===== config.mk =====
export PLATFORM = asap7
export DESIGN_NAME = exception_seq
export DESIGN_NICKNAME = d
export VERILOG_FILES = /design/src/rtl/exception_seq_pkg.sv /design/src/rtl/exception_seq.sv
export SDC_FILE = /design/constraint.sdc
export NUM_CORES = 1
export LEC_CHECK = 0
export ABC_AREA = 1
export BUFFER_PORTS_ARGS = -buffer_cell BUFx3_ASAP7_75t_R
export CORE_ASPECT_RATIO = 0.6
export CORE_MARGIN = 1.2
export CORE_UTILIZATION = 24
export CORNER = BC
export DETAILED_ROUTE_END_ITERATION = 10
export GPL_TIMING_DRIVEN = 1
export SYNTH_ARGS = -nofsm -noshare
export SYNTH_HDL_FRONTEND = slang
export SYNTH_SLANG_ARGS = --single-unit
export TNS_END_PERCENT = 30

===== constraint.sdc =====
# times in ps, capacitances in fF
create_clock -name clk -period 170 [get_ports clk]
set_input_delay 0 -clock clk [delete_from_list [all_inputs] [get_ports clk]]
set_output_delay 0 -clock clk [all_outputs]
set_load 3 [all_outputs]

===== src/rtl/exception_seq_pkg.sv =====
// Shared encodings for the multicycle-CPU exception sequencer.
//   - MemAddrCtrl codes, i.e. the address-mux selects driven onto mem_addr_ctrl
//   - exception cause encodings, as reported on exc_cause
//   - sequencer state encodings
//   - vector_code(): maps a cause to the MemAddrCtrl code of its vector byte
package exception_seq_pkg;

  // MemAddrCtrl address-mux selects
  localparam logic [2:0] MAC_REGA   = 3'd0;
  localparam logic [2:0] MAC_REGB   = 3'd1;
  localparam logic [2:0] MAC_PC     = 3'd2;
  localparam logic [2:0] MAC_V253   = 3'd3;
  localparam logic [2:0] MAC_V254   = 3'd4;
  localparam logic [2:0] MAC_V255   = 3'd5;
  localparam logic [2:0] MAC_ALUOUT = 3'd6;

  // Exception causes
  localparam logic [1:0] CAUSE_NONE   = 2'd0;
  localparam logic [1:0] CAUSE_OPCODE = 2'd1;
  localparam logic [1:0] CAUSE_OVF    = 2'd2;
  localparam logic [1:0] CAUSE_DIV0   = 2'd3;

  // Sequencer states
  localparam logic [2:0] ST_IDLE = 3'd0;
  localparam logic [2:0] ST_SAVE = 3'd1;
  localparam logic [2:0] ST_WAIT = 3'd2;
  localparam logic [2:0] ST_LOAD = 3'd3;
  localparam logic [2:0] ST_DONE = 3'd4;

  // Vector byte address select for a given cause. CAUSE_NONE never reaches
  // SAVE, so it simply falls back to the PC select.
  function automatic logic [2:0] vector_code(input logic [1:0] cause);
    logic [2:0] code;
    case (cause)
      CAUSE_OPCODE: code = MAC_V253;
      CAUSE_OVF:    code = MAC_V254;
      CAUSE_DIV0:   code = MAC_V255;
      default:      code = MAC_PC;
    endcase
    return code;
  endfunction

endpackage


===== src/rtl/exception_seq.sv =====
// exception_seq: multicycle-CPU exception sequencer.
//
// On an invalid-opcode, overflow or divide-by-zero request it takes over the
// memory-address mux, writes EPC = PC - 4, steers the address to the
// cause's vector byte (253/254/255), waits MEM_WAIT cycles for memory and
// then loads PC with the zero-extended vector byte.
//
// Sequence: IDLE -> SAVE -> WAIT (MEM_WAIT cycles) -> LOAD -> DONE -> IDLE.
//
// Parameters:
//   MEM_WAIT       memory read latency in cycles (legal range 1..15)
//
// Ports:
//   clk            system clock, rising edge
//   reset          synchronous, active-high
//   exc_opcode     invalid-opcode request (level, sampled only in IDLE)
//   exc_overflow   ALU overflow request
//   exc_div0       divide-by-zero request
//   pc_in          current PC (already PC+4 of the faulting instruction)
//   mem_rdata      memory read data
//   exc_busy       sequencer owns the address mux and the PC/EPC writes
//   mem_addr_ctrl  MemAddrCtrl select; meaningful only while exc_busy
//   epc_write      one-cycle EPC write strobe (SAVE)
//   epc_wdata      pc_in - 4, captured when the request is accepted
//   pc_write       one-cycle PC write strobe (LOAD)
//   pc_wdata       {24'b0, mem_rdata[7:0]}
//   exc_done       one-cycle completion pulse (DONE)
//   exc_cause      last accepted cause (sticky): 0 none, 1 opcode,
//                  2 overflow, 3 div0
module exception_seq
  import exception_seq_pkg::*;
#(
  parameter int MEM_WAIT = 2
) (
  input  logic        clk,
  input  logic        reset,
  input  logic        exc_opcode,
  input  logic        exc_overflow,
  input  logic        exc_div0,
  input  logic [31:0] pc_in,
  input  logic [31:0] mem_rdata,
  output logic        exc_busy,
  output logic [2:0]  mem_addr_ctrl,
  output logic        epc_write,
  output logic [31:0] epc_wdata,
  output logic        pc_write,
  output logic [31:0] pc_wdata,
  output logic        exc_done,
  output logic [1:0]  exc_cause
);

  // SAVE loads MEM_WAIT-1, so WAIT spans exactly MEM_WAIT cycles.
  localparam logic [3:0] CNT_LOAD = 4'(MEM_WAIT - 1);

  logic [2:0]  state_q, state_d;
  logic [3:0]  cnt_q, cnt_d;
  logic [1:0]  cause_q, cause_d;
  logic [31:0] epc_q, epc_d;

  // Output flops, each computed from the next state, so every output is a
  // plain register with no path from the request inputs.
  logic        busy_q, busy_d;
  logic [2:0]  addr_q, addr_d;
  logic        epc_write_q, epc_write_d;
  logic        pc_write_q, pc_write_d;
  logic        done_q, done_d;

  always_comb begin
    state_d = state_q;
    cnt_d   = cnt_q;
    cause_d = cause_q;
    epc_d   = epc_q;

    case (state_q)
      ST_IDLE: begin
        if (exc_opcode || exc_overflow || exc_div0) begin
          if (exc_opcode)        cause_d = CAUSE_OPCODE;
          else if (exc_overflow) cause_d = CAUSE_OVF;
          else                   cause_d = CAUSE_DIV0;
          epc_d   = pc_in - 32'd4;
          state_d = ST_SAVE;
        end
      end
      ST_SAVE: begin
        cnt_d   = CNT_LOAD;
        state_d = ST_WAIT;
      end
      ST_WAIT: begin
        if (cnt_q == 4'd0) state_d = ST_LOAD;
        else               cnt_d   = cnt_q - 4'd1;
      end
      ST_LOAD: state_d = ST_DONE;
      ST_DONE: state_d = ST_IDLE;
      default: state_d = ST_IDLE;
    endcase

    busy_d      = (state_d != ST_IDLE);
    epc_write_d = (state_d == ST_SAVE);
    pc_write_d  = (state_d == ST_LOAD);
    done_d      = (state_d == ST_DONE);
    // The vector select is held from SAVE through LOAD; otherwise the mux
    // is left on PC.
    if (state_d == ST_SAVE || state_d == ST_WAIT || state_d == ST_LOAD)
      addr_d = vector_code(cause_d);
    else
      addr_d = MAC_PC;
  end

  always_ff @(posedge clk) begin
    if (reset) begin
      state_q     <= ST_IDLE;
      cnt_q       <= 4'd0;
      cause_q     <= CAUSE_NONE;
      epc_q       <= 32'd0;
      busy_q      <= 1'b0;
      addr_q      <= MAC_PC;
      epc_write_q <= 1'b0;
      pc_write_q  <= 1'b0;
      done_q      <= 1'b0;
    end else begin
      state_q     <= state_d;
      cnt_q       <= cnt_d;
      cause_q     <= cause_d;
      epc_q       <= epc_d;
      busy_q      <= busy_d;
      addr_q      <= addr_d;
      epc_write_q <= epc_write_d;
      pc_write_q  <= pc_write_d;
      done_q      <= done_d;
    end
  end

  assign exc_busy      = busy_q;
  assign mem_addr_ctrl = addr_q;
  assign epc_write     = epc_write_q;
  assign epc_wdata     = epc_q;
  assign pc_write      = pc_write_q;
  assign pc_wdata      = {24'b0, mem_rdata[7:0]};
  assign exc_done      = done_q;
  assign exc_cause     = cause_q;

endmodule


==> reports/qor_table.md <==
| Result | Reported | Unit |
|---|---|---|
| WL final | 1110 | µm |
| Endpoint type of the worst setup path | flop | - |
| Via count of the first global-routing pass | 3625 | - |
| Pre-Repair DR Iteration Count | 3 | - |
| Critical R2R Launch | state_q[1] | - |
| Synthesized flop and latch total | 47 | - |
| Share of the synthesized area in the top cell type | 30.5 | % |
| Max Cap Viol | 0 | - |
| Num Clock Sinks | 47 | - |
| CTS clk-pin slew, worst paths | 23 | ps |
| Share of total power in sequential cells | 32.2 | % |
| M4 wire len | 105 | µm |
| Count of unique library cells instantiated by Yosys | 30 | - |
| Maximum fanout along the worst path | 6 | - |
| Flop2flop setup slack | -0.1 | ps |
| Ranking of synthesized cells by area | DFFHQNx1, AOI21x1, NOR2x1 | - |
| Cell with the most instances after synthesis | INVx1 | - |
| CTS tree | built | - |
| CTS buffer count | 5 | - |
| Worst-Margin Slew | 79.6 | ps |
| Data arrival time of the worst path | 210 | ps |
| Clk buf depth | 2 | - |
| Core outline area | 181 | µm² |
| Aggregate global routing overflow | 0 | - |
| Clock power frac | 10.6 | % |
| Number of nets still failing antenna checks after routing | 0 | - |
| Commonest cells post-synth | INVx1, DFFHQNx1, NOR2x1, AOI21x1, NAND2x1 | - |
| Cell area reported after detailed placement | 52.3 | µm² |
| Area overhead of the layout relative to synthesis | 34.4 | % |
| Proportion of synthesized flip-flops having asynchronous set or reset | 0 | % |
| Final GP Congestion | 0.549 | - |
| Critical register-to-register path endpoint | mem_addr_ctrl[1] | - |
| Worst hold-check path type | in -> out | - |
| Sum of net half-perimeters after detailed placement | 866 | µm |
| Fin crit share | 100 | % |
| First DRT Iteration DRCs | 37 | - |
| M3 wirelength from detailed routing | 448 | µm |
| Most frequently used flop master after synthesis | DFFHQNx1 | - |
| Antenna cell count | 0 | - |
| Floorplan die area | 261 | µm² |
| Max IR drop VDD | 7.19 | mV |
| GRT Util Overall | 5.13 | % |
| Maximum clock frequency | 5880 | MHz |
| Initial Utilization | 24.9 | % |
| Power, Total | 2310 | µW |
| Final setup TNS | -0.110 | ps |
| Clock period minus worst slack | 170 | ps |
| Outcome | finished, violations left | - |
| Total Nets Final | 623 | - |
| Final-report setup violation count | 1 | - |
| Worst Setup Path Type | reg -> reg | - |
| H-Tree Level Count | 2 | - |
| Width of the chip | 20.1 | µm |
| Buffer cell driving the clock tree root | BUFx4 | - |
| Worst-skew pair later-pin latency | 44 | ps |
| Final Cell Area | 60.4 | µm² |
| Wire length of the first global-routing pass | 1740 | µm |
| Mean instance size in the synthesized netlist | 0.116 | µm² |
| Clock skew after layout | 2.31 | ps |
| Via count | 3590 | - |
| Share of synthesized area occupied by flip-flops and latches | 30.5 | % |
| Final Max Slew Viols | 0 | - |
| Post-synth design cell area | 45.0 | µm² |
| Post-Syn Instances | 386 | - |
| P_leak | 0.0354 | µW |
| Pint | 1410 | µW |
| Required time at the worst-slack endpoint | 210 | ps |
| Switching part of the total | 38.9 | % |
| Dominant cell type by area after synthesis | DFFHQNx1 | - |
| Routed length on M2 | 483 | µm |
| Unrepaired setup endpoints after global routing | yes | - |
| Startpoint kind of the worst setup timing path | flop | - |
| Origin of the worst setup path | state_q[1] | - |
| Net switching power of the design | 901 | µW |
| Share of post-route cells with drive strength above 1 | 46.1 | % |
| Ratio of routed vias to standard cells | 5.69 | - |
| Reg2reg path depth | 9 | - |
| I/O pin count | 142 | - |
| Critical path endpoint | mem_addr_ctrl[1] | - |
| Pwr Density | 38300 | nW/µm² |
| Cell Rows | 38 | - |
| Failing checks | setup timing | - |
| Combinational group share of total power | 57.1 | % |
| WL/cell | 1.75 | µm |
| Remaining DRCs | 0 | - |
| Final hold violations | 0 | - |
| Max-slew headroom | 75.1 | % |
| Floorplan die height | 13.0 | µm |
| Count of buffers from port buffering | 77 | - |
| Largest net degree at the start of global routing | 32 | - |
| Warning count from the yosys run | 1 | - |
| Setup slack of the critical path after layout | -0.110 | ps |
-- area by class of cell --
class	count	area (µm²)
Tie cell	24	1.05
Inverter	62	2.86
Sequential cell	47	13.7
Clock inverter	3	0.292
Timing Repair Buffer	181	15.2
Clock buffer	5	0.510
Multi-Input combinational cell	233	24.6
Tap cell	76	2.22
Fill cell	931	120
-- cell families (layout without fill, tap and decap cells) --
group / Yosys count / count (layout) / synth area share, %
buffers and inverters: 105 / 251 / 14.9
other: 1 / 24 / 0.0973
XOR/XNOR: 11 / 11 / 3.96
AO/OA/AOI/OAI: 96 / 96 / 22.4
AND/OR/NAND/NOR: 126 / 126 / 28.2
flip-flops: 47 / 47 / 30.5
-- metal layers --
metal	vias to the layer above	global-route usage [%]	part of all wire, %
M7	-	0	0
M6	0	0.0694	0
M5	6	1.71	6.2
M4	73	2.26	9.5
M3	203	9.04	40
M2	1835	12.1	44
M1	1473	-	-
-- state kept, by name (all words and copies together), names as in the netlist --
register       flops
epc_wdata         32
state_q            3
exc_busy           1
exc_cause          2
pc_write           1
mem_addr_ctrl      3
epc_write          1
cnt_q              4
-- power by group through the flow --
stage	Sequential (µW)	Clock, µW	Combinational, µW
6_report	746	246	1320
5_1_grt	755	263	1380
4_1_cts	747	251	1250
3_5_place_dp	766	0	1180
3_3_place_gp	764	0	1170
2_1_floorplan	762	0	898
-- cell usage in the layout (no fill, tap or decap), types with 2 or more instances in the layout --
| cell | Yosys | routed |
|---|---|---|
| AND2x2 | 12 | 11 |
| AND2x4 | 3 | 4 |
| AND3x1 | 7 | 7 |
| AO21x1 | 32 | 32 |
| AOI21x1 | 38 | 38 |
| BUFx12f | 3 | 2 |
| BUFx2 | 36 | 84 |
| BUFx3 | 2 | 90 |
| BUFx4 | 0 | 5 |
| BUFx6f | 1 | 4 |
| DFFHQNx1 | 47 | 47 |
| INVx1 | 57 | 57 |
| INVx2 | 3 | 3 |
| INVx5 | 1 | 2 |
| NAND2x1 | 37 | 37 |
| NAND2x2 | 4 | 4 |
| NAND3x1 | 4 | 4 |
| NOR2x1 | 43 | 43 |
| NOR2x2 | 11 | 11 |
| NOR3x1 | 3 | 3 |
| OA21x2 | 20 | 20 |
| OAI21x1 | 5 | 5 |
| TIELOx1 | 1 | 24 |
| XNOR2x2 | 5 | 5 |
| XOR2x2 | 5 | 5 |
-- stage by stage --
stage | hold slack, ps | utilization [%] | setup WS (ps) | std cells
after floorplan | -2.13 | - | 8.31 | 409
after global placement | 0.0617 | 28.9 | 2.71 | 530
after detailed placement | 0.0617 | 28.9 | 0.304 | 530
after CTS | 0.0617 | 33.0 | 4.42 | 627
after global routing | 0.0150 | 33.5 | -5.87 | 631
final | 0.0625 | 33.5 | -0.110 | 631
-- worst max-delay path, cell delays in order (launching register included) --
cell	delay, ps
DFFHQNx1	43
NAND2x1	16
OR2x6	20
NOR2x2	14
INVx5	13
BUFx6f	16
BUFx6f	12
AOI21x1	8
OA21x2	17
INVx2	5
-- worst min path at each step --
stage / end / cells past startpoint / start / slack [ps]
final: pc_wdata[6] / 0 / mem_rdata[6] / 0.06
after global routing: epc_wdata[5] / 4 / pc_in[5] / 0.01
after floorplan: pc_write / 1 / reset / -2
after global placement: pc_wdata[0] / 0 / mem_rdata[0] / 0.06
after CTS: pc_wdata[0] / 0 / mem_rdata[0] / 0.06
after detailed placement: pc_wdata[0] / 0 / mem_rdata[0] / 0.06
-- what timing repair did --
item / 4_1_cts / 5_1_grt
setup buffers: 0 / 4
setup endpoints to repair: 0 / 17
hold buffers: 89 / 0
endpoints found under the hold margin: 42 / 0
gates resized for setup: 0 / 14
No activity file was read; power rests on OpenSTA's default activity.
